`config.mk`:
```
export PLATFORM = ihp-sg13g2
export DESIGN_NAME = cam_match_reader
export DESIGN_NICKNAME = d
export VERILOG_FILES = /design/src/rtl/cam_pkg.sv /design/src/rtl/cam_prio_enc.sv /design/src/rtl/cam_match_reader.sv
export SDC_FILE = /design/constraint.sdc
export NUM_CORES = 1
export LEC_CHECK = 0
export BUFFER_PORTS_ARGS = -buffer_cell sg13g2_buf_2
export CORE_AREA = 18 18 151 154
export DETAILED_ROUTE_END_ITERATION = 6
export DIE_AREA = 0 0 169 172
export PLACE_DENSITY_LB_ADDON = 0.08
export SLEW_MARGIN = 30
export SYNTH_ARGS = -nofsm -noshare
export SYNTH_HDL_FRONTEND = slang
export SYNTH_HIERARCHICAL = 1
export SYNTH_SLANG_ARGS = --single-unit
```
`constraint.sdc`:
```
create_clock -name clk -period 3.7 [get_ports clk]
set_clock_uncertainty 0.2 [all_clocks]
set_input_delay 0.185 -clock clk [delete_from_list [all_inputs] [get_ports clk]]
set_output_delay 0.185 -clock clk [all_outputs]
set_load 0.05 [all_outputs]
```
`src/rtl/cam_pkg.sv`:
```
// Shared constants, state encoding and helpers for the CAM match-vector reader.
package cam_pkg;

   localparam int CAM_DEPTH = 16;
   localparam int CAM_IDXW  = $clog2(CAM_DEPTH);
   localparam int CAM_CNTW  = $clog2(CAM_DEPTH + 1);

   // Widest match vector the popcount helper handles; narrower vectors are zero-extended.
   localparam int CAM_MAX_DEPTH = 256;

   typedef enum logic {
      IDLE = 1'b0,
      SCAN = 1'b1
   } cam_state_e;

   function automatic int popcount(input logic [CAM_MAX_DEPTH-1:0] vec);
      int cnt;
      cnt = 0;
      for (int i = 0; i < CAM_MAX_DEPTH; i++) begin
         cnt += int'(vec[i]);
      end
      return cnt;
   endfunction

endpackage

```
`src/rtl/cam_prio_enc.sv`:
```
// Combinational priority encoder: index of the lowest or highest set bit,
// plus any-bit-set and exactly-one-bit-set flags.
module cam_prio_enc #(
   parameter  int DEPTH     = 16,
   parameter  int LOW_FIRST = 1,
   localparam int IDXW      = $clog2(DEPTH)
) (
   input  logic [DEPTH-1:0] vec,
   output logic [IDXW-1:0]  index,
   output logic             found,
   output logic             single
);

   generate
      if (LOW_FIRST != 0) begin : g_low
         // Walk downwards so the lowest set bit is the last assignment.
         always_comb begin
            index = '0;
            for (int i = DEPTH - 1; i >= 0; i--) begin
               if (vec[i]) index = IDXW'(i);
            end
         end
      end else begin : g_high
         always_comb begin
            index = '0;
            for (int i = 0; i < DEPTH; i++) begin
               if (vec[i]) index = IDXW'(i);
            end
         end
      end
   endgenerate

   assign found  = |vec;
   assign single = found && ((vec & (vec - DEPTH'(1))) == '0);

endmodule

```
`src/rtl/cam_match_reader.sv`:
```
// Accepts one CAM match vector per search and emits the index of every set bit,
// one per valid/ready handshake, with miss, hit-count and last-index reporting.
module cam_match_reader
   import cam_pkg::*;
#(
   parameter  int DEPTH     = CAM_DEPTH,
   parameter  int LOW_FIRST = 1,
   localparam int IDXW      = $clog2(DEPTH),
   localparam int CNTW      = $clog2(DEPTH + 1)
) (
   input  logic             clk,
   input  logic             rst,
   input  logic [DEPTH-1:0] match_in,
   input  logic             match_valid,
   output logic             match_ready,
   input  logic             abort,
   output logic [IDXW-1:0]  idx_out,
   output logic             idx_valid,
   input  logic             idx_ready,
   output logic             idx_last,
   output logic [CNTW-1:0]  hit_count,
   output logic             miss,
   output logic             busy
);

   localparam logic [0:0] ST_IDLE = IDLE;
   localparam logic [0:0] ST_SCAN = SCAN;

   logic [0:0]       state_reg;
   logic [DEPTH-1:0] pending_reg;
   logic [DEPTH-1:0] pending_next;
   logic             found;
   logic             single;
   logic             handshake;

   // idx_out depends only on the registered pending mask, never on match_in.
   cam_prio_enc #(
      .DEPTH     (DEPTH),
      .LOW_FIRST (LOW_FIRST)
   ) u_enc (
      .vec    (pending_reg),
      .index  (idx_out),
      .found  (found),
      .single (single)
   );

   assign busy         = (state_reg == ST_SCAN);
   assign match_ready  = (state_reg == ST_IDLE);
   assign idx_valid    = busy && found;
   assign idx_last     = idx_valid && single;
   assign handshake    = idx_valid && idx_ready;
   assign pending_next = pending_reg & ~(DEPTH'(1) << idx_out);

   always_ff @(posedge clk or posedge rst) begin
      if (rst) begin
         state_reg   <= ST_IDLE;
         pending_reg <= '0;
         hit_count   <= '0;
         miss        <= 1'b0;
      end else begin
         miss <= 1'b0;
         case (state_reg)
            ST_IDLE: begin
               if (match_valid) begin
                  pending_reg <= match_in;
                  hit_count   <= CNTW'(popcount(CAM_MAX_DEPTH'(match_in)));
                  if (match_in != '0) state_reg <= ST_SCAN;
                  else                miss      <= 1'b1;
               end
            end
            default: begin
               // Abort wins over a same-cycle handshake: nothing further is emitted.
               if (abort) begin
                  pending_reg <= '0;
                  state_reg   <= ST_IDLE;
               end else if (handshake) begin
                  pending_reg <= pending_next;
                  if (single) state_reg <= ST_IDLE;
               end
            end
         endcase
      end
   end

endmodule

```
==> out/results.ini, run 1 <==
[run_status]
run_status=complete, no violations

[final_layout]
n_antenna_cell=0
area_growth_pct=9.152
fill_cells=1290
largest_reg_flops=16
multi_input_area_um2=2967
fin_nets=414
seq_area_um2=1127
fin_util_pct=26.92
drive_above_1_share_pct=11.22

[sta]
slew_headroom_pct=77.88
hold_violations=0
setup_slack_ns=1.391
finalSetupViolCount=0
rsz0062_at_grt=no
min_period_ns=2.309
fin_setup_tns_ns=0
fmax_mhz=433.2
finalMaxSlewViolations=0
min_period_over_period_pct=62.39
tightestPinTransition_ns=0.5547
drv_fanout=0

[worst_setup_path]
crit_type=primary input to register
path_depth=12
path_max_fanout=8
cp-start-kind=primary input
worst-path-buf-inv=3
path_cells=buf_2 > xnor2_1 > xnor2_1 > xor2_1 > a21o_1 > buf_1 > buf_1 > and4_1 > nor3_1 > a22oi_1 > or4_1 > nand4_1
worst_ep_required_time_ns=3.57
end_kind=register
r2r_slack_ns=1.77
worst-r2r-cell-count=9
r2r-start=pending_reg[10]$_DFFE_PP0P_
critPathCapture=hit_count[2]$_DFFE_PP0P_
crit_arrival_ns=2.17
slowest_stage=xnor2_1
rr_endpoint=pending_reg[11]$_DFFE_PP0P_
worst_path_largest_cell_delay_ns=0.31
crit_family=XOR/XNOR gates
crit_path_start=match_in[3]

[clocking]
cts_tree=built
clock_latency_ns=0.19
cts_resized=0
path_clk_slew_ns=0.05
cts-htree-levels=2
cts_buffers=5
clock_path_buffers=2
cts-root-buf=buf_4
clock-sinks=23

[synth]
synthXorXnorAreaFrac_pct=6.381
syn-cell-area_um2=4322
synth_compound_area_share_pct=25.90
synthMuxAreaShare_pct=4.618
synth_comb_area_leader=simple AND/OR/NAND/NOR gates
yosysWarnings=4
synth_seq_cells=23
synth-simple-area-share_pct=31.74
synth_fp_nets=368
syn-instance-count=347
avgSynthCellArea_um2=12.46
synth.yosys.seq_area_share_pct=26.07
synth_cell_types=31

[die]
die_area_um2=29070
num_tap_cells=0
core_area_um2=17530
io_pins=35
die_h_um=172
fp.dieW_um=169
initial_core_util_pct=24.66
rows=35

[pwr]
power.internal_w=0.0006484
p_clk_share_pct=9.8
irDropWorstVdd_mv=0.9773
switching_share_pct=39.62
power_density_nw_per_um2=227.9
leakagePower_nw=802.6
p_sw_w=0.0004260
combPwrFrac_pct=47.6
pwr-share-seq_pct=42.6

[route]
avgRoutedWirePerCell_um=28.07
drtPass1Iterations=4
routed_via_density=6.548
drtIter0Drc=150
postRouteWirelength_um=11000
drc=0
routed-via-count=2567
antenna_left=0

[grt]
antenna_found_initial=0
grt_pass1_vias=2583
gr-total-overflow=0
grt_max_degree=9
grtUsageTotal_pct=5.221
grt_pass1_wl_um=17190

[min_path]
min_path_type=primary input to register
holdCritStartpoint=idx_ready

[placement]
port_buffers=34
globalplace.congestion=0.4771
dpl.hpwl_um=9223
pre_cts_slack_ns=1.189

[run]
drv_cap=0

## how the worst min path moves through the flow
stage	end	depth (start not counted)	slack, ns
2_1_floorplan	pending_reg[15]$_DFFE_PP0P_	2	0.09
3_3_place_gp	hit_count[0]$_DFFE_PP0P_	2	0.08
3_5_place_dp	hit_count[0]$_DFFE_PP0P_	2	0.09
4_1_cts	pending_reg[13]$_DFFE_PP0P_	3	0.01
5_1_grt	busy$_DFF_PP0_	3	0.01
6_report	busy$_DFF_PP0_	3	0.02
## through the flow
stage / hold WS (ns) / cells / cell area, µm² / total power [W]
3_3_place_gp: 0.07516 / 385 / 4623 / 0.0009804
6_report: 0.01632 / 392 / 4717 / 0.001075
4_1_cts: 0.01109 / 392 / 4717 / 0.001083
3_5_place_dp: 0.08773 / 385 / 4623 / 0.0009777
5_1_grt: 0.01206 / 392 / 4717 / 0.001152
2_1_floorplan: 0.08915 / 347 / 4322 / 0.0008455
## Yosys cell counts, drive strengths merged
cell type | instances | area, µm²
buf | 10 | 108.9
a21oi | 38 | 350.2
and2 | 12 | 108.9
and3 | 1 | 12.70
nand4 | 8 | 87.09
or4 | 5 | 72.58
dfrbpq | 23 | 1127
inv | 22 | 119.8
nand2b | 7 | 63.50
o21ai | 56 | 508.0
nand3 | 15 | 136.1
and4 | 4 | 58.06
nor2b | 10 | 90.72
a221oi | 7 | 101.6
nor3 | 13 | 117.9
or2 | 8 | 74.39
xnor2 | 15 | 217.7
mux2 | 11 | 199.6
nand2 | 26 | 188.7
a22oi | 3 | 32.55
xor2 | 4 | 58.06
a21o | 10 | 127.0
nor2 | 25 | 185.1
or3 | 1 | 12.70
nor4 | 13 | 163.3
## timing repair
item	in CTS	in global routing
endpoints found under the setup margin	0	0
setup buffers	0	0
hold buffers	1	0
hold endpoints to repair	1	0
## tightest hold or removal path, cell delays in order
cell and delay, ns:
buf_2 0.06, and2_1 0.08, o21ai_1 0.05
## placed cells by master (no fill, tap or decap), types with 8 or more instances in the layout
cell,n
nand4_1,8
nor2_1,24
and2_1,12
buf_2,34
mux2_1,11
nor3_1,13
nand3_1,15
nand2_1,26
a21oi_1,37
nor2b_1,10
a21o_1,10
xnor2_1,15
inv_1,23
o21ai_1,56
buf_1,14
dfrbpq_1,23
nor4_1,11
## power by group through the flow
| stage | combinational [W] | clock, W | sequential [W] |
|---|---|---|---|
| after floorplan | 0.000360 | 0 | 0.000485 |
| after global placement | 0.000518 | 0 | 0.000462 |
| after detailed placement | 0.000516 | 0 | 0.000462 |
| after CTS | 0.000517 | 0.000107 | 0.000459 |
| after global routing | 0.000572 | 0.000116 | 0.000465 |
| final | 0.000512 | 0.000105 | 0.000458 |
## cell families (layout without fill, tap and decap cells)
family          count (synthesis)  after routing
buf+inv                        32             77
xor+xnor                       19             19
mux                            11             11
flops                          23             23
compound gates                114            114
simple gates                  148            148
## area by class of cell
| cell class | count | area share, % |
|---|---|---|
| Multi-Input combinational cell | 292 | 62.88 |
| Sequential cell | 23 | 23.88 |
| Timing Repair Buffer | 49 | 9.038 |
| Inverter | 22 | 2.538 |
| Clock buffer | 5 | 1.538 |
| Clock inverter | 1 | 0.1154 |
## per-layer routing
| layer | GRT usage [%] | part of all wire [%] | wire length (µm) |
|---|---|---|---|
| Metal2 | 14.17 | 55 | 6014 |
| Metal3 | 7.577 | 43 | 4724 |
| Metal4 | 0 | 2.4 | 263 |
| Metal5 | 0 | 0 | 0 |
Power figures use the tool's default switching activity.
==> inputs of run 2 (changes only) <==
clock period = 1.9 ns   (was 3.7 ns; I/O delays follow)
==> run 2 against run 1 <==
Cell area increased by 20%; die area unchanged; hold slack worse by 0.0049 ns; first-iteration DRC count down 0.67%; critical path depth is 1 higher; utilization grew 5.5 points; register-to-register slack got worse by 1.6 ns; clock power rose by 90%; final cell count increased by 25%; largest cell class unchanged.
==> out/results.ini, run 2 (synthesis results as in run 1) <==
[sta]
min_period_ns=1.801
tightestPinTransition_ns=0.2651  ; -0.2897 ns
slew_headroom_pct=89.43  ; +12 points
min_period_over_period_pct=94.77
finalSetupViolCount=0  ; unchanged
hold_violations=0  ; unchanged
rsz0062_at_grt=yes
fmax_mhz=555.4
drv_fanout=0  ; unchanged
finalMaxSlewViolations=0  ; unchanged

[clocking]
cts_tree=built
clock_latency_ns=0.19  ; about the same
cts-htree-levels=2  ; unchanged
path_clk_slew_ns=0.05  ; about the same
clock-sinks=23  ; unchanged
clock_path_buffers=2  ; unchanged
cts-root-buf=buf_4
cts_buffers=5  ; unchanged

[die]
core_area_um2=17530  ; unchanged
fp.dieW_um=169  ; unchanged
initial_core_util_pct=24.66  ; unchanged
io_pins=35  ; unchanged
die_area_um2=29070  ; unchanged
num_tap_cells=0  ; unchanged
die_h_um=172  ; unchanged
rows=35  ; unchanged

[route]
postRouteWirelength_um=11830  ; +7.6%
drtPass1Iterations=4  ; unchanged
avgRoutedWirePerCell_um=24.15  ; -14%
drc=0  ; unchanged
routed-via-count=2937  ; +14%
routed_via_density=5.994  ; -8.5%
antenna_left=0  ; unchanged
drtIter0Drc=149  ; -0.67%

[worst_setup_path]
path_max_fanout=4  ; -4
crit_family=compound AO/OA/AOI/OAI gates
end_kind=register
worst_ep_required_time_ns=1.77  ; -1.80 ns
crit_arrival_ns=1.67  ; -0.50 ns
path_cells=buf_8 > xnor2_1 > xnor2_1 > buf_1 > buf_2 > mux2_1 > o21ai_1 > a21oi_1 > nor4_2 > nor4_2 > a21o_1 > buf_1 > o21ai_1
slowest_stage=mux2_1
worst-path-buf-inv=4  ; +1
crit_type=primary input to register
cp-start-kind=primary input
worst_path_largest_cell_delay_ns=0.20  ; -0.11 ns

[pwr]
power_density_nw_per_um2=410.0  ; +80%
irDropWorstVdd_mv=5.623  ; +480%
leakagePower_nw=755.1  ; -5.9%

[final_layout]
fin_util_pct=32.38  ; +5.5 points
largest_reg_flops=16  ; unchanged
drive_above_1_share_pct=15.51  ; +4.3 points
final_cell_area_um2=5675  ; +20%
n_antenna_cell=0  ; unchanged
area_growth_pct=31.32
final_common_cell=buf_1
layout_common_cells=buf_1 (90), o21ai_1 (56), buf_2 (46)
fin_nets=512  ; +24%

[grt]
antenna_found_initial=0  ; unchanged
grt_pass1_vias=2897  ; +12%
gr-total-overflow=0  ; unchanged
grt_pass1_wl_um=18550  ; +7.9%
grt_max_degree=9  ; unchanged
grtUsageTotal_pct=5.607  ; +0.39 points

[min_path]
min_path_type=primary input to register

[placement]
port_buffers=34  ; unchanged
dpl_cell_area_um2=5305  ; +15%
globalplace.congestion=0.4665  ; -2.2%
dpl.hpwl_um=9966  ; +8.1%

[run_status]
run_status=complete, no violations

[run]
drv_cap=0  ; unchanged

## run 2: layer usage
metal / vias up / wire, µm / global-route usage, %
Metal1: 1557 / - / -
Metal2: 1333 / 6664 / 15.30
Metal3: 47 / 4889 / 8.081
Metal4: 0 / 280 / 0
Metal5: - / 0 / 0
## run 2: worst min-delay path, stage by stage
cell and delay [ns]:
buf_2 0.08, nor4_1 0.06, nand3_1 0.08, nor2_1 0.05
## run 2: cell type report
cell class | instances | area [µm²]
sequential | 23 | 1127
inverter | 22 | 119.8
fill | 1229 | 11850
multi-input combinational | 292 | 3066
timing repair buffer | 147 | 1285
clock buffer | 5 | 72.58
clock inverter | 1 | 5.443
## run 2: power by group
group          switching [W]  internal (W)
clock network       0.000100     0.0000985
registers          0.0000633      0.000808
logic               0.000736      0.000521
total               0.000899       0.00143
## run 2: worst paths after layout
kind / start / slack, ns / end / cells past startpoint
setup / recovery: match_in[13] / 0.1 / hit_count[4]$_DFFE_PP0P_ / 13
hold / removal: match_in[6] / 0.01 / miss$_DFF_PP0_ / 4
setup reg to reg: pending_reg[14]$_DFFE_PP0P_ / 0.22 / pending_reg[13]$_DFFE_PP0P_ / 10
hold reg to reg: hit_count[4]$_DFFE_PP0P_ / 0.09 / hit_count[4]$_DFFE_PP0P_ / 2
max in group asynchronous: rst / 1.15 / hit_count[0]$_DFFE_PP0P_ / 3
min in group asynchronous: rst / 0.08 / pending_reg[2]$_DFFE_PP0P_ / 2
## run 2: repair_timing
action	4_1_cts	5_1_grt
hold buffers	5	0
endpoints found under the setup margin	1	12
hold endpoints to repair	5	0
resized for setup	0	23
setup buffers	1	9
pin swaps	1	18
## run 2: metrics by stage
stage | instances | setup WS [ns] | hold slack (ns) | power [W] | setup TNS (ns)
final | 490 | 0.09943 | 0.01140 | 0.002327 | 0
after global routing | 490 | -0.01692 | 0.01863 | 0.002501 | -0.02961
after CTS | 482 | 0.02388 | 0.001132 | 0.002249 | 0
after detailed placement | 470 | -0.1441 | 0.07785 | 0.002035 | -0.3648
after global placement | 470 | -0.1465 | 0.07330 | 0.002046 | -0.4422
after floorplan | 347 | -0.01874 | 0.005560 | 0.001649 | -0.02165
